The PDK used here is IHP SG13G2 with a modified .lib file: the timing, capacitance and power values were changed, while the .lef, .gds and wire RC files are unchanged. All results below are for the modified .lib, and differ from what the original PDK gives.

==> src/rtl/lcd_mode_sequencer.sv <==
// LCD mode sequencer: dot/line timing, PPU mode FSM and STAT/VBlank interrupt generation.
// Optional macro LY153_EARLY_ZERO_EN: on line 153 the visible ly drops to 0 from dot 4 onward.
module lcd_mode_sequencer (
    input  logic       clk2,
    input  logic       reset_video,
    input  logic       lcd_en,
    input  logic [7:0] lyc,
    input  logic [3:0] stat_ie,
    input  logic       draw_done,
    output logic [7:0] ly,
    output logic [8:0] dot,
    output logic [1:0] mode,
    output logic       ly_eq_lyc,
    output logic       int_stat,
    output logic       int_vblank,
    output logic       line_start
);

    typedef enum logic [1:0] {
        HBLANK = 2'd0,
        VBLANK = 2'd1,
        OAM    = 2'd2,
        DRAW   = 2'd3
    } mode_t;

    mode_t      state;
    mode_t      state_next;
    logic       running;
    logic       running_next;
    logic [7:0] line;
    logic [7:0] line_next;
    logic [8:0] dot_next;
    logic [7:0] ly_next;
    logic       ly_eq_next;
    logic       int_stat_next;
    logic       int_vblank_next;
    logic       line_start_next;

    assign mode = state;

    // State register; reset clears everything and leaves the sequencer waiting for lcd_en.
    always_ff @(posedge clk2) begin
        if (reset_video) begin
            state      <= HBLANK;
            running    <= 1'b0;
            line       <= 8'd0;
            dot        <= 9'd0;
            ly         <= 8'd0;
            ly_eq_lyc  <= 1'b0;
            int_stat   <= 1'b0;
            int_vblank <= 1'b0;
            line_start <= 1'b0;
        end else begin
            state      <= state_next;
            running    <= running_next;
            line       <= line_next;
            dot        <= dot_next;
            ly         <= ly_next;
            ly_eq_lyc  <= ly_eq_next;
            int_stat   <= int_stat_next;
            int_vblank <= int_vblank_next;
            line_start <= line_start_next;
        end
    end

    // Next-state logic: counters, mode transitions and the registered interrupt sources.
    always_comb begin
        running_next    = running;
        dot_next        = dot;
        line_next       = line;
        state_next      = state;
        int_vblank_next = 1'b0;
        line_start_next = 1'b0;
        ly_next         = line;
        ly_eq_next      = 1'b0;
        int_stat_next   = 1'b0;

        if (!lcd_en) begin
            running_next = 1'b0;
            dot_next     = 9'd0;
            line_next    = 8'd0;
            state_next   = HBLANK;
        end else if (!running) begin
            // First enabled clock: begin a fresh frame in OAM scan.
            running_next    = 1'b1;
            dot_next        = 9'd0;
            line_next       = 8'd0;
            state_next      = OAM;
            line_start_next = 1'b1;
        end else begin
            if (dot == 9'd455) begin
                dot_next        = 9'd0;
                line_next       = (line == 8'd153) ? 8'd0 : line + 8'd1;
                line_start_next = 1'b1;
            end else begin
                dot_next = dot + 9'd1;
            end

            case (state)
                OAM: begin
                    if (dot_next == 9'd80) begin
                        state_next = DRAW;
                    end
                end
                DRAW: begin
                    // Early draw_done is ignored so DRAW always spans at least 172 dots.
                    if ((draw_done && (dot >= 9'd252)) || (dot_next == 9'd369)) begin
                        state_next = HBLANK;
                    end
                end
                HBLANK: begin
                    if (dot_next == 9'd0) begin
                        if (line_next == 8'd144) begin
                            state_next      = VBLANK;
                            int_vblank_next = 1'b1;
                        end else begin
                            state_next = OAM;
                        end
                    end
                end
                VBLANK: begin
                    if ((dot_next == 9'd0) && (line_next == 8'd0)) begin
                        state_next = OAM;
                    end
                end
                default: state_next = HBLANK;
            endcase
        end

`ifdef LY153_EARLY_ZERO_EN
        ly_next = (running_next && (line_next == 8'd153) && (dot_next >= 9'd4)) ? 8'd0 : line_next;
`else
        ly_next = line_next;
`endif

        ly_eq_next = lcd_en && (ly == lyc);

        // The VBlank-entry clock also raises the mode2 source, matching the original hardware.
        int_stat_next = lcd_en &&
                        (((state_next == HBLANK) && stat_ie[0]) ||
                         ((state_next == VBLANK) && stat_ie[1]) ||
                         ((state_next == OAM)    && stat_ie[2]) ||
                         (int_vblank_next        && stat_ie[2]) ||
                         (ly_eq_next             && stat_ie[3]));
    end

endmodule

==> config.mk <==
export PLATFORM = ihp-sg13g2
export DESIGN_NAME = lcd_mode_sequencer
export DESIGN_NICKNAME = d
export VERILOG_FILES = /design/src/rtl/lcd_mode_sequencer.sv
export SDC_FILE = /design/constraint.sdc
export NUM_CORES = 1
export LEC_CHECK = 0
export ABC_AREA = 1
export BUFFER_PORTS_ARGS = -buffer_cell sg13g2_buf_2
export CAP_MARGIN = 20
export CORE_MARGIN = 17
export CORE_UTILIZATION = 50
export CTS_BUF_LIST = sg13g2_buf_8 sg13g2_buf_16
export DETAILED_ROUTE_END_ITERATION = 7
export LIB_FILES = /design/modified/sg13g2_stdcell_typ_1p20V_25C.lib
export PLACE_DENSITY_LB_ADDON = 0.1
export SYNTH_ARGS = -nofsm -noshare
export SYNTH_HDL_FRONTEND = slang
export SYNTH_SLANG_ARGS = --single-unit
==> constraint.sdc <==
create_clock -name clk2 -period 1.6 [get_ports clk2]
set_clock_uncertainty 0.05 [all_clocks]
set_input_delay 0.16 -clock clk2 [delete_from_list [all_inputs] [get_ports clk2]]
set_output_delay 0.16 -clock clk2 [all_outputs]
set_load 0.02 [all_outputs]
==> ihp-sg13g2_excerpts/config.mk <==
# Excerpt of ihp-sg13g2/config.mk
# The design's config.mk overrides what is set with ?=.
export DONT_USE_CELLS += \
sg13g2_lgcp_1 \
sg13g2_sighold \
sg13g2_slgcp_1 \
sg13g2_dfrbp_2
export MIN_ROUTING_LAYER    ?= Metal2
export MAX_ROUTING_LAYER    ?= Metal5
==> ihp-sg13g2_excerpts/tech.lef <==
# Excerpt of ihp-sg13g2/lef/sg13g2_tech.lef
LAYER Metal2
  TYPE ROUTING ;
  DIRECTION VERTICAL ;
  PITCH 0.48 ;
  WIDTH 0.20 ;
END Metal2
LAYER Metal3
  TYPE ROUTING ;
  DIRECTION HORIZONTAL ;
  PITCH 0.42 ;
  WIDTH 0.20 ;
END Metal3
LAYER Metal4
  TYPE ROUTING ;
  DIRECTION VERTICAL ;
  PITCH 0.48 ;
  WIDTH 0.20 ;
END Metal4
LAYER Metal5
  TYPE ROUTING ;
  DIRECTION HORIZONTAL ;
  PITCH 0.42 ;
  WIDTH 0.20 ;
END Metal5
# Excerpt of ihp-sg13g2/lef/sg13g2_stdcell.lef
SITE CoreSite
  CLASS CORE ;
  SIZE 0.48 BY 3.78 ;
END CoreSite
==> ihp-sg13g2_excerpts/setRC.tcl <==
# Excerpt of ihp-sg13g2/setRC.tcl
# kohm/um and pF/um, for estimates until the routed wires are extracted.
set_layer_rc -layer Metal2 -resistance 2.53519E-03 -capacitance 1.69121E-04
set_layer_rc -layer Metal3 -resistance 1.54329E-03 -capacitance 1.82832E-04
set_layer_rc -layer Metal4 -resistance 6.31424E-04 -capacitance 1.66454E-04
set_layer_rc -layer Metal5 -resistance 6.84051E-04 -capacitance 8.57431E-05
set_wire_rc -signal -resistance 2.07259E-03 -capacitance 1.73072E-04
set_wire_rc -clock -resistance 2.48603E-03 -capacitance 1.44812E-04
==> ihp-sg13g2_excerpts/modified/cells.lib <==
/* modified .lib (not the original values) */
/* An excerpt, not the whole library; the values are the modified ones that the flow read. Cells:
   for some kinds of gate, the type with the most total area after synthesis of the first run. It
   also covers part of the worst setup path after layout of the first run. Some of that path's arcs
   have their delay table, with only the index points near the path's slews and loads. Further
   tables are examples, with their first few index points only. Everything else is left out. */
/* /design/modified/sg13g2_stdcell_typ_1p20V_25C.lib (modified) */
library (sg13g2_stdcell_typ_1p20V_25C) {
  delay_model : table_lookup;
  capacitive_load_unit (1,pf);
  leakage_power_unit : "1pW";
  time_unit : "1ns";
  voltage_unit : "1V";
  input_threshold_pct_fall : 50;
  input_threshold_pct_rise : 50;
  nom_voltage : 1.2;
  output_threshold_pct_fall : 50;
  output_threshold_pct_rise : 50;
  slew_lower_threshold_pct_fall : 20;
  slew_lower_threshold_pct_rise : 20;
  slew_upper_threshold_pct_fall : 80;
  slew_upper_threshold_pct_rise : 80;
  power_lut_template (POWER_7x7ds1) {
    variable_1 : input_transition_time;
    variable_2 : total_output_net_capacitance;
  }
  lu_table_template (TIMING_DELAY_7x7ds1) {
    variable_1 : input_net_transition;
    variable_2 : total_output_net_capacitance;
  }
  power_lut_template (passive_POWER_7x1ds1) {
    variable_1 : input_transition_time;
  }
  cell (sg13g2_a21oi_1) {
    area : 9.072;
    cell_leakage_power : 61.8176;
    pin (Y) {
      direction : "output";
      function : "!((A1*A2)+B1)";
    }
    pin (A1) {
      direction : "input";
      capacitance : 0.0029235;
    }
    pin (A2) {
      direction : "input";
      capacitance : 0.00295801;
    }
    pin (B1) {
      direction : "input";
      capacitance : 0.00279194;
    }
  }
  cell (sg13g2_a21oi_2) {
    area : 14.5152;
    pin (Y) {
      direction : "output";
      function : "!((A1*A2)+B1)";
      timing () {
        related_pin : "A2";
        timing_sense : negative_unate;
        timing_type : combinational;
        cell_rise (TIMING_DELAY_7x7ds1) {
          index_1 ("0.0186, 0.0966, 0.174");
          index_2 ("0.001, 0.0468");
          values ( \
            "0.033147, 0.12072", \
            "0.0510566, 0.142256", \
            "0.0614478, 0.160349" \
          );
        }
        cell_fall (TIMING_DELAY_7x7ds1) {
          index_1 ("0.0186, 0.0966, 0.174");
          index_2 ("0.001, 0.0468");
          values ( \
            "0.0264713, 0.0896513", \
            "0.0446553, 0.113953", \
            "0.0563138, 0.134927" \
          );
        }
      }
    }
    pin (A1) {
      direction : "input";
      capacitance : 0.00563865;
    }
    pin (A2) {
      direction : "input";
      capacitance : 0.00589787;
    }
    pin (B1) {
      direction : "input";
      capacitance : 0.00547091;
    }
  }
  cell (sg13g2_and2_1) {
    area : 9.072;
    cell_leakage_power : 74.3094;
    pin (X) {
      direction : "output";
      function : "(A*B)";
      timing () {
        related_pin : "A";
        timing_sense : positive_unate;
        timing_type : combinational;
        cell_rise (TIMING_DELAY_7x7ds1) {
          index_1 ("0.0186, 0.0966");
          index_2 ("0.001, 0.0234");
          values ( \
            "0.0404415, 0.0824", \
            "0.0600772, 0.102629" \
          );
        }
      }
    }
    pin (A) {
      direction : "input";
      capacitance : 0.00244086;
    }
    pin (B) {
      direction : "input";
      capacitance : 0.00243468;
    }
  }
  cell (sg13g2_buf_1) {
    area : 7.2576;
    cell_leakage_power : 91.5631;
    pin (X) {
      direction : "output";
      function : "A";
      timing () {
        related_pin : "A";
        timing_sense : positive_unate;
        timing_type : combinational;
        cell_rise (TIMING_DELAY_7x7ds1) {
          index_1 ("0.0186, 0.0966");
          index_2 ("0.001, 0.0234, 0.039");
          values ( \
            "0.0492039, 0.114162, 0.157302", \
            "0.0821446, 0.147736, 0.190946" \
          );
        }
      }
    }
    pin (A) {
      direction : "input";
      capacitance : 0.00217285;
    }
  }
  cell (sg13g2_dfrbpq_1) {
    area : 48.9888;
    cell_leakage_power : 428.833;
    pin (Q) {
      direction : "output";
      function : "IQ";
      timing () {
        related_pin : "CLK";
        timing_sense : non_unate;
        timing_type : rising_edge;
        cell_fall (TIMING_DELAY_7x7ds1) {
          index_1 ("0.0186, 0.0966");
          index_2 ("0.001, 0.0234, 0.039, 0.0648");
          values ( \
            "0.149656, 0.202844, 0.236419, 0.291833", \
            "0.186137, 0.239447, 0.273155, 0.32854" \
          );
        }
      }
    }
    pin (CLK) {
      direction : "input";
      capacitance : 0.00288047;
      internal_power () {
        rise_power (passive_POWER_7x1ds1) {
          index_1 ("0.0186, 0.0966, 0.174");
          values ( \
            "0.0183377, 0.0176964, 0.0177403" \
          );
        }
      }
    }
    pin (D) {
      direction : "input";
      capacitance : 0.0014764;
    }
    pin (RESET_B) {
      direction : "input";
      capacitance : 0.00529013;
    }
    ff (IQ,IQN) {
      clear : "RESET_B'";
      clocked_on : "CLK";
      next_state : "D";
    }
  }
  cell (sg13g2_inv_1) {
    area : 5.4432;
    cell_leakage_power : 48.5125;
    pin (Y) {
      direction : "output";
      function : "!(A)";
      internal_power () {
        related_pin : "A";
        rise_power (POWER_7x7ds1) {
          index_1 ("0.0186, 0.0966, 0.174");
          index_2 ("0.001, 0.0234");
          values ( \
            "0.00154874, 0.00199158", \
            "0.00154828, 0.00174507", \
            "0.00173543, 0.00168825" \
          );
        }
      }
    }
    pin (A) {
      direction : "input";
      capacitance : 0.00266673;
    }
  }
  cell (sg13g2_inv_2) {
    area : 7.2576;
    pin (Y) {
      direction : "output";
      function : "!(A)";
      timing () {
        related_pin : "A";
        timing_sense : negative_unate;
        timing_type : combinational;
        cell_fall (TIMING_DELAY_7x7ds1) {
          index_1 ("0.0186, 0.0966, 0.174");
          index_2 ("0.001, 0.0468");
          values ( \
            "0.0098626, 0.0408501", \
            "0.0195043, 0.0668319", \
            "0.0244885, 0.0861783" \
          );
        }
      }
    }
    pin (A) {
      direction : "input";
      capacitance : 0.00527764;
    }
  }
  cell (sg13g2_nand2_1) {
    area : 7.2576;
    cell_leakage_power : 35.7481;
    pin (Y) {
      direction : "output";
      function : "!(A*B)";
      internal_power () {
        related_pin : "B";
        rise_power (POWER_7x7ds1) {
          index_1 ("0.0186, 0.0966");
          index_2 ("0.001, 0.0234, 0.039");
          values ( \
            "0.00314577, 0.0033837, 0.00334389", \
            "0.00289975, 0.00316417, 0.00317255" \
          );
        }
      }
    }
    pin (A) {
      direction : "input";
      capacitance : 0.00320338;
    }
    pin (B) {
      direction : "input";
      capacitance : 0.00330571;
    }
  }
  cell (sg13g2_nand2_2) {
    area : 10.8864;
    pin (Y) {
      direction : "output";
      function : "!(A*B)";
      timing () {
        related_pin : "A";
        timing_sense : negative_unate;
        timing_type : combinational;
        cell_fall (TIMING_DELAY_7x7ds1) {
          index_1 ("0.0186, 0.0966, 0.174");
          index_2 ("0.001, 0.0468");
          values ( \
            "0.0199865, 0.0925106", \
            "0.0350382, 0.122317", \
            "0.0435308, 0.148207" \
          );
        }
      }
    }
    pin (A) {
      direction : "input";
      capacitance : 0.0062067;
    }
    pin (B) {
      direction : "input";
      capacitance : 0.00634157;
    }
  }
  cell (sg13g2_nor2_1) {
    area : 7.2576;
    cell_leakage_power : 65.5096;
    pin (Y) {
      direction : "output";
      function : "!(A+B)";
    }
    pin (A) {
      direction : "input";
      capacitance : 0.00276702;
    }
    pin (B) {
      direction : "input";
      capacitance : 0.00265634;
    }
  }
  cell (sg13g2_nor2_2) {
    area : 10.8864;
    pin (Y) {
      direction : "output";
      function : "!(A+B)";
      timing () {
        related_pin : "A";
        timing_sense : negative_unate;
        timing_type : combinational;
        cell_rise (TIMING_DELAY_7x7ds1) {
          index_1 ("0.0186, 0.0966, 0.174");
          index_2 ("0.001, 0.0234, 0.039");
          values ( \
            "0.0354551, 0.0955827, 0.136404", \
            "0.0564553, 0.123208, 0.164746", \
            "0.0671314, 0.144657, 0.188618" \
          );
        }
      }
    }
    pin (A) {
      direction : "input";
      capacitance : 0.00528102;
    }
    pin (B) {
      direction : "input";
      capacitance : 0.00509993;
    }
  }
  cell (sg13g2_o21ai_1) {
    area : 9.072;
    cell_leakage_power : 59.5208;
    pin (Y) {
      direction : "output";
      function : "!((A1+A2)*B1)";
      timing () {
        related_pin : "A1";
        timing_sense : negative_unate;
        timing_type : combinational;
        cell_rise (TIMING_DELAY_7x7ds1) {
          index_1 ("0.0186, 0.0966, 0.174");
          index_2 ("0.001, 0.0234");
          values ( \
            "0.0721888, 0.241517", \
            "0.102976, 0.276515", \
            "0.122995, 0.306466" \
          );
        }
      }
    }
    pin (A1) {
      direction : "input";
      capacitance : 0.00337155;
    }
    pin (A2) {
      direction : "input";
      capacitance : 0.0033406;
    }
    pin (B1) {
      direction : "input";
      capacitance : 0.00320963;
    }
  }
  cell (sg13g2_tiehi) {
    area : 7.2576;
    cell_leakage_power : 37.743;
    pin (L_HI) {
      direction : "output";
      function : "1";
    }
  }
  cell (sg13g2_xnor2_1) {
    area : 14.5152;
    cell_leakage_power : 140.232;
    pin (Y) {
      direction : "output";
      function : "!(A^B)";
      timing () {
        related_pin : "A";
        timing_sense : non_unate;
        timing_type : combinational;
        cell_rise (TIMING_DELAY_7x7ds1) {
          index_1 ("0.0186, 0.0966");
          index_2 ("0.001, 0.0234, 0.039");
          values ( \
            "0.0516763, 0.177094, 0.26253", \
            "0.0778409, 0.207654, 0.293435" \
          );
        }
      }
    }
    pin (A) {
      direction : "input";
      capacitance : 0.00652128;
    }
    pin (B) {
      direction : "input";
      capacitance : 0.00590244;
    }
  }
}
Results with the modified .lib:
# After elaboration in Yosys (flattened, before gate mapping)
# Index checks and enable logic that the tools add are counted.
dict set report classes {
  add_sub_neg 2
  order_cmp 1
  n_eq_ne 11
  n_mux 23
  n_bitwise 2
  reduce_logical 20
}
# operator count
set op_table {}
lappend op_table {{two-way mux 8 bit} 4}
lappend op_table {{two-way mux 9 bit} 3}
lappend op_table {{== test 9 bit, second input constant} 2}
lappend op_table {{== test 8 bit, second input constant} 2}
lappend op_table {{two-way mux 2 bit} 7}
lappend op_table {{adder 9 x 1 -> 9 bit, second input constant} 1}
lappend op_table {{== test 9 x 7 -> 1 bit, second input constant} 1}
lappend op_table {{greater-or-equal comparator 9 x 8 -> 1 bit, second input constant} 1}
lappend op_table {{logical AND 1 bit} 9}
lappend op_table {{logical NOT 9 bit} 1}
lappend op_table {{adder 8 x 1 -> 8 bit, second input constant} 1}
lappend op_table {{== test 8 bit} 1}
lappend op_table {{logical NOT 8 bit} 1}
lappend op_table {{two-way mux 1 bit} 8}
lappend op_table {{case mux 2 bit (4 select lines)} 1}
lappend op_table {{== test 2 bit, second input constant} 3}
lappend op_table {{logical OR 1 bit} 5}
lappend op_table {{== test 2 x 1 -> 1 bit, second input constant} 2}
lappend op_table {{logical NOT 2 bit} 2}
lappend op_table {{OR reduction 3 bit} 1}
lappend op_table {{NOT 1 bit} 2}
lappend op_table {{OR reduction 2 bit} 1}
dict set report totals {
  reg_bits 24
  in_bits 16
}

# Depth between registers and ports, before layout
# Gate-level depths: netlist of the first run.
dict set report logic_depth {
  ltp_word 18
  depth_mapped 19
  mapped_depth_nobuf 19
}

# Least setup slack after synthesis of the first run
# OpenSTA, ideal clock, no wires.
dict set report synth_path {
  path_type {flip-flop to flip-flop}
  startpoint {reg dot[4]}
  endpoint {reg int_stat}
  arrival_ps 1074
  t_required_ps 1437
  setup_slack_ps 363
  path_stages_with_launch 17
  path_buffers 0
  synth_period_minus_slack_ps 1237
  path_cell_list {dfrbpq_1 nor2_2 nor2b_2 nand2_2 inv_2 nand3_1 nand2_1 nand3_1 nor2_2 nand2_2 a21oi_1 a21oi_2 inv_2 nand2_2 nand2_2 nand2_2 a21oi_2}
}
dict set report synth_via {
  elab_chain_len 17
}
# element line
set synth_lines {}
lappend synth_lines {{from (decl)} 11} ;# output logic [8:0] dot,
lappend synth_lines {{from (signal assigned)} 57} ;# dot <= dot_next;
lappend synth_lines {{adder 9 x 1 -> 9 bit or == test 9 bit (tied branches)} {96, 91}}
lappend synth_lines {{two-way mux 9 bit or two-way mux 8 bit (tied branches)} 91} ;# if (dot == 9'd455) begin
lappend synth_lines {{two-way mux 9 bit or two-way mux 8 bit (tied branches)} 83} ;# end else if (!running) begin
lappend synth_lines {{two-way mux 9 bit or two-way mux 8 bit (tied branches)} 78} ;# if (!lcd_en) begin
lappend synth_lines {{== test 9 bit, or another cell as far along} 107} ;# if ((draw_done && (dot >= 9'd252)) || (dot_next == 9'd369)) begin
lappend synth_lines {{logical OR 1 bit, or another cell as far along} 107}
lappend synth_lines {{two-way mux 2 bit, on equally long branches} {107, 112, 122}}
lappend synth_lines {{case mux 2 bit (4 select lines)} 99} ;# case (state)
lappend synth_lines {{two-way mux 2 bit} 83}
lappend synth_lines {{two-way mux 2 bit} 78}
lappend synth_lines {{== test 2 x 1 -> 1 bit or logical NOT 2 bit (tied branches)} {141, 140}}
lappend synth_lines {{logical AND 1 bit, on equally long branches} {141, 140}}
lappend synth_lines {{logical OR 1 bit} 140} ;# (((state_next == HBLANK) && stat_ie[0]) ||
lappend synth_lines {{logical OR 1 bit} 141} ;# ((state_next == VBLANK) && stat_ie[1]) ||
lappend synth_lines {{logical OR 1 bit (*)} 142} ;# ((state_next == OAM) && stat_ie[2]) ||
lappend synth_lines {{logical OR 1 bit (*)} 143} ;# (int_vblank_next && stat_ie[2]) ||
lappend synth_lines {{logical AND 1 bit (*)} 139} ;# int_stat_next = lcd_en &&
lappend synth_lines {{to (signal assigned)} 60} ;# int_stat <= int_stat_next;
lappend synth_lines {{to (decl)} 14} ;# output logic int_stat,
# Every way passes the cells marked *; elsewhere a longest branch is shown, timed or not. The select of a mux whose other input is x is not followed.
# A chain may end at the register's enable or synchronous reset.

# Worst setup path after layout of the first run
# Same ends and word-level chain as after synthesis.

# Use of the excerpt's cells after synthesis of the first run
# lib_cell count total_area_um2
set synth_cells_by_type {}
lappend synth_cells_by_type {dfrbpq_1 24 1175.7}
lappend synth_cells_by_type {nand2_1 40 290.3}
lappend synth_cells_by_type {inv_1 50 272.2}
lappend synth_cells_by_type {nor2_1 19 137.9}
lappend synth_cells_by_type {a21oi_1 13 117.9}
lappend synth_cells_by_type {nand2_2 7 76.2}
lappend synth_cells_by_type {a21oi_2 5 72.6}
lappend synth_cells_by_type {xnor2_1 4 58.1}
lappend synth_cells_by_type {nor2_2 4 43.5}
lappend synth_cells_by_type {inv_2 4 29.0}
lappend synth_cells_by_type {and2_1 3 27.2}
lappend synth_cells_by_type {o21ai_1 2 18.1}
lappend synth_cells_by_type {buf_1 1 7.3}
lappend synth_cells_by_type {tiehi 1 7.3}
lappend synth_cells_by_type {{other types (11)} 50 489.9}
lappend synth_cells_by_type {{all cells} 227 2823.2}

# Cell delays on the worst setup path of the routed design of the first run
# With extracted wires. A load is pins plus wire; the timer also models wire resistance, so a delay can differ from the table's value at that load.
dict set report layout_launch {
  path_type {flip-flop to flip-flop}
  launch_clock_arrival_ns 0.1395
}
# lib_cell pins edges input_wire_delay_ns in_slew_ns fanout output_load_pF cell_delay_ns t_out_ns
set layout_arcs {}
lappend layout_arcs {dfrbpq_1 CLK->Q rise->fall 0.0000 0.0261 6 0.0324 0.2255 0.3650}
lappend layout_arcs {nor2_2 A->Y fall->rise 0.0003 0.1014 2 0.0095 0.0828 0.4481}
lappend layout_arcs {nor2b_2 B_N->Y rise->rise 0.0001 0.0596 6 0.0300 0.1656 0.6138}
lappend layout_arcs {nand2_2 A->Y rise->fall 0.0003 0.1239 7 0.0364 0.1101 0.7242}
lappend layout_arcs {inv_2 A->Y fall->rise 0.0002 0.0965 1 0.0038 0.0225 0.7468}
lappend layout_arcs {nand3_1 A->Y rise->fall 0.0000 0.0172 4 0.0188 0.1088 0.8556}
lappend layout_arcs {nand2_1 B->Y fall->rise 0.0004 0.1282 1 0.0037 0.0495 0.9055}
lappend layout_arcs {nand3_1 A->Y rise->fall 0.0000 0.0353 1 0.0072 0.0631 0.9686}
lappend layout_arcs {nor2_2 A->Y fall->rise 0.0001 0.0596 3 0.0154 0.0873 1.0560}
lappend layout_arcs {nand3_1 C->Y rise->fall 0.0001 0.0728 2 0.0122 0.1040 1.1601}
lappend layout_arcs {a21oi_2 A2->Y fall->rise 0.0001 0.0874 2 0.0128 0.0722 1.2325}
lappend layout_arcs {inv_2 A->Y rise->fall 0.0002 0.0530 3 0.0164 0.0269 1.2595}
lappend layout_arcs {nand2_2 B->Y fall->rise 0.0002 0.0206 1 0.0075 0.0249 1.2847}
lappend layout_arcs {nand2_2 A->Y rise->fall 0.0001 0.0203 1 0.0067 0.0293 1.3141}
lappend layout_arcs {nand2_2 A->Y fall->rise 0.0001 0.0228 1 0.0066 0.0214 1.3355}
lappend layout_arcs {a21oi_2 A2->Y rise->fall 0.0000 0.0194 1 0.0020 0.0280 1.3636}
dict set report layout_path_end {
  arrival_ns 1.3636
  t_required_ns 1.5821
  setup_slack_ns 0.2186
}

Results with the modified .lib:
==> impl_results.md, run 1 <==
* Placed Area at about 3300 sq um
* N_diodes at 0
* Die X at ~110 um
* Dpl ws at between 200 and 300 ps
* Core ar. at approximately 5300 sq um
* Worst path required time at 1580 ps
* # nets final at 311
* Routed len/inst at ~18 um
* IO Count at 39
* Total congestion overflow at 0
* CTS Root Cell: buf_8
* Crit-path max FO at 7
* Power Dens Cells at about 550 nW/um^2
* Final instance area at ~3500 sq um
* Hold Vio Cnt, Final at 0
* Total GRT Usage at under 10%
* Max-cap violation count at 0
* Worst min path class: input port to flop
* Antenna-violating nets left at 0
* Critical path capture point type: flop
* Max-fanout violation count at 0
* Deepest clock path buffer count at 2
* Starting density of the core at 52.84%
* Sw frac at under 10%
* Least-Margin Pin Slew at approximately 300 ps
* # Post-CTS Setup Buffers at 0
* Fin crit period at approximately 1400 ps
* Synth-to-layout area growth at 22.30%
* DRT iter0 DRCs at between 60 and 70
* Multi-input logic area at 1332 sq um
* TritonCTS clock tree: built
* R2R Path Start: dot[4]
* Fin crit share at 86.34%
* Most common cell after layout, fill and taps aside: inv_1
* Post-CTS Resized at 0
* Critical Path Sink: int_stat
* FF-to-FF setup slack at around 220 ps
* GP Congestion at around 0.47
* Number of port buffers at 38
* Register area at between 1000 and 1500 sq um
* Part of the power in registers at roughly 70%
* Pwr Total at roughly 0.0019 W
* Die height at 109.1 um
* Drt pass-1 iters at 4
* Arr. time, crit path at 1360 ps
* CP Launch Type: flop
* Crit path from: dot[4]
* H-tree Lvls at 2
* Synth Register Bits at 24
* Hold Buf Count CTS at 0
* TritonCTS Buffers at 5
* Tap Cells at 0
* VDD IR max at 0.006687 V
* # setup viols final at 0
* Post-DP HPWL at ~4300 um
* Die Area at between 10000 and 15000 sq um
* R2R depth at 15
* Synth Cell Area at between 2000 and 3000 sq um
* CTS clk-pin slew, worst paths at about 30 ps
* Drt total wl at approximately 5200 um
* Critical setup path kind: flop to flop
* Yosys warning total at 1
* Proportion of power drawn by combinational gates at 3.0%
* Fin. max-slew vios at 0
* Syn Area/Cell at around 12 sq um
* Seq/Total Area, Yosys at 41.65%
* Row count at 19
* Outcome: finished clean
* Via count at around 1500
* Max_slew headroom at 88.01%
* Initial antenna violation count at 0
* Drc violations at 0
* First-pass GRT wire length at just under 9000 um
* Int Pwr at approximately 0.0017 W
* Unique cell type count in the Yosys netlist at 25
* Setup slack after layout at ~220 ps
* Fillers at 307
* Commonest cells after routing, fill and taps aside: inv_1 (50), nand2_1 (40), buf_2 (38), dfrbpq_1 (24), tiehi (24)
* Fmax achieved at 723.9 MHz
* Mapped Cells at 227
* Worst-Skew Late Latency at between 100 and 150 ps
* Vias in the first global route at 1540
* Leak pwr at slightly below 90 nW
* Share of layout cells above drive strength 1 at around 22%
* CTS sink cnt at 24
* Sum of negative setup slack at 0 ps
* Net Sw Power at approximately 0.00018 W
* Unrepaired setup endpoints after global routing: no
* R2R Path End: int_stat
* Largest net degree at the start of global routing at 9
* Clock Power Share at 25.9%
* Vias per cell at between 5 and 6
[flip-flops by register name, indices dropped and copies added (netlist names)]
name / count
line: 8
line_start: 1
dot: 9
mode: 2
int_vblank: 1
int_stat: 1
ly_eq_lyc: 1
running: 1
[worst max-delay path: stages, from the launching register on]
cell and delay (ps):
dfrbpq_1 230, nor2_2 80, nor2b_2 170, nand2_2 110, inv_2 20, nand3_1 110, nand2_1 50, nand3_1 60
nor2_2 90, nand3_1 100, a21oi_2 70, inv_2 30, nand2_2 20, nand2_2 30, nand2_2 20, a21oi_2 30
[per-layer routing]
layer / part of all wire (%) / routed length (um) / vias up / track usage [%]
Metal5: 0.095 / 5 / - / 0
Metal4: 3.0 / 155 / 2 / 0.4036
Metal3: 44 / 2307 / 29 / 10.13
Metal2: 53 / 2769 / 605 / 16.34
Metal1: - / - / 837 / -
[logic make-up after synthesis]
family / synth area share (%)
other cells: 0.2571
compound gates: 7.841
buf+inv: 10.93
simple gates: 37.28
flops: 41.65
xor+xnor: 2.057
[cells in the mapped netlist]
| master | instances | area (sq um) |
|---|---|---|
| nor2b_1 | 1 | 9.072 |
| nand2_1 | 40 | 290.3 |
| and2_1 | 3 | 27.22 |
| nand2b_1 | 7 | 63.50 |
| nand2_2 | 7 | 76.20 |
| nor3_1 | 7 | 63.50 |
| nand3b_1 | 2 | 25.40 |
| nand4_1 | 5 | 54.43 |
| nor2b_2 | 1 | 12.70 |
| o21ai_1 | 2 | 18.14 |
| inv_1 | 50 | 272.2 |
| xnor2_1 | 4 | 58.06 |
| nor2_2 | 4 | 43.55 |
| a21oi_2 | 5 | 72.58 |
| nor2_1 | 19 | 137.9 |
| tiehi | 1 | 7.258 |
| and3_1 | 1 | 12.70 |
| a21o_1 | 1 | 12.70 |
| nor4_1 | 2 | 21.77 |
| nand2b_2 | 1 | 14.52 |
| nand3_1 | 22 | 199.6 |
| buf_1 | 1 | 7.258 |
| inv_2 | 4 | 29.03 |
| a21oi_1 | 13 | 117.9 |
| dfrbpq_1 | 24 | 1176 |
[final cells by class]
| class | instances | share of cell area, % |
|---|---|---|
| clock buffers | 5 | 3.416 |
| multi-input cells | 147 | 38.57 |
| flip-flops and latches | 24 | 34.05 |
| tie cells | 24 | 5.045 |
| inverters | 54 | 8.723 |
| repair buffers | 39 | 10.19 |
[worst min-delay path by stage]
stage,start,to,slack [ps],depth (start not counted)
2_1_floorplan,reset_video,mode[0],160,1
3_3_place_gp,running,line_start,200,1
3_5_place_dp,running,line_start,200,1
4_1_cts,reset_video,mode[0],110,2
5_1_grt,stat_ie[2],int_stat,110,3
6_report,reset_video,mode[0],110,2
[power by group through the flow]
stage	Sequential (W)	Clock (W)	Combinational (W)
global route	0.00136	0.000529	0.0000648
detailed placement	0.00137	0	0.0000577
floorplan	0.00138	0	0.0000277
CTS	0.00136	0.000506	0.0000578
global placement	0.00137	0	0.0000573
finish	0.00136	0.000497	0.0000581
[metrics by stage]
step           hold WS (ps)  instances  util (%)
2_1_floorplan         162.6        250         -
3_3_place_gp          205.0        288     62.41
3_5_place_dp          200.4        288     62.41
4_1_cts               106.8        293     64.62
5_1_grt               105.5        293     64.62
6_report              109.8        293     64.62
(Power assumes the default switching activity.)
==> run 2, diff against run 1 <==
==> constraint.sdc (replaced) <==
create_clock -name clk2 -period 1.52 [get_ports clk2]
set_clock_uncertainty 0.05 [all_clocks]
set_input_delay 0.076 -clock clk2 [delete_from_list [all_inputs] [get_ports clk2]]
set_output_delay 0.076 -clock clk2 [all_outputs]
set_load 0.02 [all_outputs]
Results with the modified .lib:
==> run 2 against run 1 <==
  * Setup slack got worse by 83 ps
  * Design area did not move
  * Die area stayed put
  * Non-clock buffer count unchanged
  * Global-route usage shrank 0.060 points
  * Flip-flop and latch count is the same
  * Via count rose by 0.54%
  * Fmax shrank 0.21%
  * Power is 5.2% higher
  * First-iteration DRC count increased by 1.4%
==> impl_results.md, run 2 (synthesized netlist as in run 1, its figures left out) <==
* Outcome: finished clean
* VDD IR max at 0.005389 V
* Drt total wl at 5215 um
* Synth-to-layout area growth at 22.30%
* Max-fanout violation count at 0
* Min-delay src: reset_video
* Hold Path End: mode[0]
* Total congestion overflow at 0
* Cell Count Post-Placement at 288
* CTS clk-pin slew, worst paths at around 30 ps
* Max stage delay on crit path at about 220 ps
* Starting density of the core at roughly 53%
* Unrepaired setup endpoints after global routing: no
* Reg with most FFs: dot
* # setup viols final at 0
* Vias in the first global route at 1521
* Row count at 19
* Max-cap violation count at 0
* Drt pass-1 iters at 4
* Tap Cells at 0
* Worst-Skew Late Latency at 140 ps
* Dpl ws at between 150 and 200 ps
* Least-Margin Pin Slew at about 300 ps
* Post-route insts no fill at 293
* Share of layout cells above drive strength 1 at roughly 22%
* Commonest cells after routing, fill and taps aside: inv_1 (50), nand2_1 (40), buf_2 (38), dfrbpq_1 (24), tiehi (24)
* Hold Vio Cnt, Final at 0
* TritonCTS Buffers at 5
* Fin crit share at slightly above 90%
* Worst min path class: input port to flop
* Arr. time, crit path at approximately 1400 ps
* Critical path capture point type: flop
* Cell mode on critical path: nand2_2
* TritonCTS clock tree: built
* Die height at ~110 um
* Worst Path Buf+Inv at 2
* # Post-CTS Setup Buffers at 0
* Fmax achieved at 722.4 MHz
* Worst path required time at around 1500 ps
* Pwr Total at 0.002017 W
* First-pass GRT wire length at around 8700 um
* Post-CTS Resized at 0
* Power Dens Cells at about 580 nW/um^2
* Via count at 1481
* Total GRT Usage at under 10%
* Fin. max-slew vios at 0
* Post-Route Utilization at approximately 65%
* Metal3 wire length at roughly 2400 um
* FF-to-FF setup slack at 140 ps
* Routed len/inst at ~18 um
* Fin crit period at roughly 1400 ps
* GP Congestion at ~0.47
* Crit-path max FO at 7
* Die X at about 110 um
* Die Area at between 10000 and 15000 sq um
* CTS sink cnt at 24
* Crit-path slowest cell: dfrbpq_1
* Largest net degree at the start of global routing at 9
* # nets final at between 300 and 400
* Number of port buffers at 38
* Setup slack after layout at 135.6 ps
* Initial antenna violation count at 0
* CTS Root Cell: buf_8
* Critical setup path kind: flop to flop
* IO Count at 39
* CP Launch Type: flop
* R2R depth at 16
* Antenna-violating nets left at 0
* Crit-path leading delay family: simple AND/OR/NAND/NOR gates
* H-tree Lvls at 2
* N_diodes at 0
* Drc violations at 0
* WHS Path Cells at 2
* Leak pwr at between 80 and 90 nW
* Vias per cell at between 5 and 6
* DRT iter0 DRCs at 70
* Max reg flops at 9
* Sum of negative setup slack at 0 ps
* Max_slew headroom at 88.06%
* Routed Metal2 length at approximately 2700 um
* Core ar. at ~5300 sq um
* CP Cell Sequence: nor2_2, nor2b_2, nand2_2, inv_2, nand3_1, nand2_1, nand3_1, nor2_2, nand2_2, inv_1, a21oi_1, a21oi_2, nand2_2, nand2_2, nand2_2, a21oi_2
* Deepest clock path buffer count at 2
* Hold Buf Count CTS at 0
* Most common cell after layout, fill and taps aside: inv_1
* R2R Path End: int_stat
* Post-DP HPWL at between 4000 and 5000 um
* R2R Path Start: dot[4]
* DR WL Metal4 at 115 um
[run 2: cell counts in the layout (fill, tap and decap cells not counted)]
No cell type changed its count.
[run 2: layout make-up]
type                    instances  area (sq um)
fillers                       307          1891
multi-input cells             147          1332
flip-flops and latches         24          1176
repair buffers                 39         352.0
inverters                      54         301.2
tie cells                      24         174.2
clock buffers                   5         117.9
[run 2: worst max path at each step]
stage	startpoint	to	slack (ps)	depth (start not counted)
finish	dot[4]	int_stat	140	16
global route	dot[8]	int_stat	20	16
CTS	dot[8]	int_stat	160	17
detailed placement	dot[8]	int_stat	180	17
global placement	dot[4]	int_stat	190	16
floorplan	dot[4]	int_stat	280	16
[run 2: worst reg2reg max path, stage delays in order (launching register included)]
cell,delay (ps)
dfrbpq_1,220
nor2_2,80
nor2b_2,170
nand2_2,120
inv_2,20
nand3_1,110
nand2_1,50
nand3_1,60
nor2_2,90
nand2_2,50
inv_1,20
a21oi_1,50
a21oi_2,60
nand2_2,40
nand2_2,20
nand2_2,30
a21oi_2,40
[run 2: per-layer routing]
layer   part of all wire (%)  vias to the layer above  GRT usage [%]
Metal5                     0                        -              0
Metal4                   2.2                        0         0.1211
Metal3                    45                       30          9.982
Metal2                    53                      615          16.55
Metal1                     -                      836              -
[run 2: report_power, final]
| part | internal, W | switching, W |
|---|---|---|
| Combinational | 0.0000316 | 0.0000295 |
| Clock | 0.000369 | 0.000154 |
| Sequential | 0.00143 | 0.00000231 |
| Total | 0.00183 | 0.000186 |
[run 2: through the flow]
stage                     area [sq um]  hold WS (ps)
after floorplan                   2990         78.57
after global placement            3335         173.3
after detailed placement          3335         166.6
after CTS                         3453         22.04
after global routing              3453         25.65
final                             3453         25.16
==> run 3, diff against run 2 <==
CORE_UTILIZATION = 45   (was 50)
GPL_ROUTABILITY_DRIVEN = 0   (was not set)
Results with the modified .lib:
==> run 3 against run 2 <==
  * Combinational power rose by 0.8%
  * Count of clock-buffer cells in the layout did not move
  * Critical path depth rose by 1
  * First-iteration DRC count rose by 1.4%
  * Register-to-register slack improved by 30 ps
  * Via count rose by 1.4%
  * Clock power barely moved
  * Utilization fell by 6.3 points
  * Setup slack improved by 31 ps
  * Power fell by 0.13%
  * Non-clock buffer count rose by 2
  * Final cell count rose by 0.68%
==> impl_results.md, run 3 (synthesized netlist as in run 1, its figures left out) <==
* Die height at 113.2 um
* Register area at between 1000 and 1500 sq um
* DRT iter0 DRCs at 71
* # Post-CTS Setup Buffers at 0
* Drt total wl at ~5500 um
* Crit path from: dot[4]
* WHS Path Cells at 2
* Critical setup path kind: flop to flop
* R2R Path Start: dot[4]
* Commonest cells after routing, fill and taps aside: inv_1 (50), nand2_1 (40), buf_2 (39), dfrbpq_1 (24), tiehi (24)
* Die X at between 100 and 150 um
* Fin crit share at 89.04%
* IO Count at 39
* Share of layout cells above drive strength 1 at about 22%
* Die Area at between 10000 and 15000 sq um
* Hold Buf Count CTS at 0
* Crit-path max FO at 6
* Least-Margin Pin Slew at between 200 and 250 ps
* Unrepaired setup endpoints after global routing: no
* Routed len/inst at roughly 19 um
* Max reg flops at 9
* Number of port buffers at 38
* Tap Cells at 0
* R2R depth at 17
* Drt pass-1 iters at 4
* CTS clk-pin slew, worst paths at 30 ps
* Multi-input logic area at about 1300 sq um
* Core ar. at approximately 6000 sq um
* Total congestion overflow at 0
* Min-delay src: reset_video
* CTS sink cnt at 24
* Max stage delay on crit path at between 200 and 250 ps
* Starting density of the core at between 40% and 50%
* Critical path capture point type: flop
* Via count at about 1500
* Dpl ws at roughly 150 ps
* Cell mode on critical path: nand2_2
* CP Launch Type: flop
* First-pass GRT wire length at roughly 8800 um
* Worst hold margin at approximately 24 ps
* H-tree Lvls at 2
* Synth-to-layout area growth at 22.88%
* Crit-path leading delay family: simple AND/OR/NAND/NOR gates
* Hold Vio Cnt, Final at 0
* Fmax achieved at about 740 MHz
* Fin crit period at 1353 ps
* Total GRT Usage at under 10%
* Initial antenna violation count at 0
* Power Dens Cells at about 580 nW/um^2
* TritonCTS clock tree: built
* CP Cell Sequence: nor2_2, nor2b_2, buf_2, nand2_1, inv_1, nand4_1, nand2_1, nand2_1, nor2_2, nand2_2, inv_1, a21oi_1, a21oi_2, nand2_2, nand2_2, nand2_2, a21oi_2
* Fin. max-slew vios at 0
* Sum of negative setup slack at 0 ps
* Most common cell after layout, fill and taps aside: inv_1
* Leak pwr at 109.6 nW
* Row count at 20
* Drc violations at 0
* Crit-path slowest cell: dfrbpq_1
* TritonCTS Buffers at 5
* Arr. time, crit path at between 1000 and 1500 ps
* R2R Path End: int_stat
* Deepest clock path buffer count at 2
* # setup viols final at 0
* N_diodes at 0
* Post-CTS Resized at 0
* Max-cap violation count at 0
* Worst min path class: input port to flop
* Post-Route Utilization at approximately three fifths
* Worst-Skew Late Latency at 140 ps
* Antenna-violating nets left at 0
* Vias in the first global route at between 1000 and 1500
* Setup slack after layout at 166.5 ps
* Largest net degree at the start of global routing at 8
* # nets final at 313
* Fillers at around 370
* FF-to-FF setup slack at around 170 ps
* Reg with most FFs: dot
* Hold Path End: mode[0]
* Post-DP HPWL at between 4000 and 5000 um
* CTS Root Cell: buf_8
* VDD IR max at 0.004644 V
* Max-fanout violation count at 0
* Vias per cell at 5.092
* Worst path required time at roughly 1500 ps
* Max_slew headroom at 90.59%
* Worst Path Buf+Inv at 3
* Pwr Total at around 0.002 W
* Outcome: finished clean
run 3: routing by layer:
metal   vias up  global-route usage, %  wire [um]
Metal3       32                  9.602       2400
Metal1      837                      -          -
Metal4        0                 0.1508        144
Metal5        -                      0          0
Metal2      633                  15.99       2939
run 3: per-stage QoR:
| step | instances | area [sq um] |
|---|---|---|
| final | 295 | 3469 |
| after global routing | 295 | 3469 |
| after CTS | 293 | 3453 |
| after detailed placement | 288 | 3335 |
| after global placement | 288 | 3335 |
| after floorplan | 250 | 2990 |
run 3: worst max-delay path by stage:
stage          endpoint  cells past startpoint
6_report       int_stat                     17
5_1_grt        int_stat                     17
4_1_cts        int_stat                     16
3_5_place_dp   int_stat                     16
3_3_place_gp   int_stat                     16
2_1_floorplan  int_stat                     16
run 3: layout make-up:
cell class | instances | share of cell area, %
flip-flops and latches | 24 | 33.89
clock buffers | 5 | 3.400
inverters | 54 | 8.682
tie cells | 24 | 5.021
multi-input cells | 147 | 38.39
repair buffers | 41 | 10.62
run 3: power by group:
part	switching [W]	total [W]	internal [W]
Combinational	0.0000300	0.0000615	0.0000316
Clock	0.000151	0.000520	0.000369
Sequential	0.00000257	0.00143	0.00143
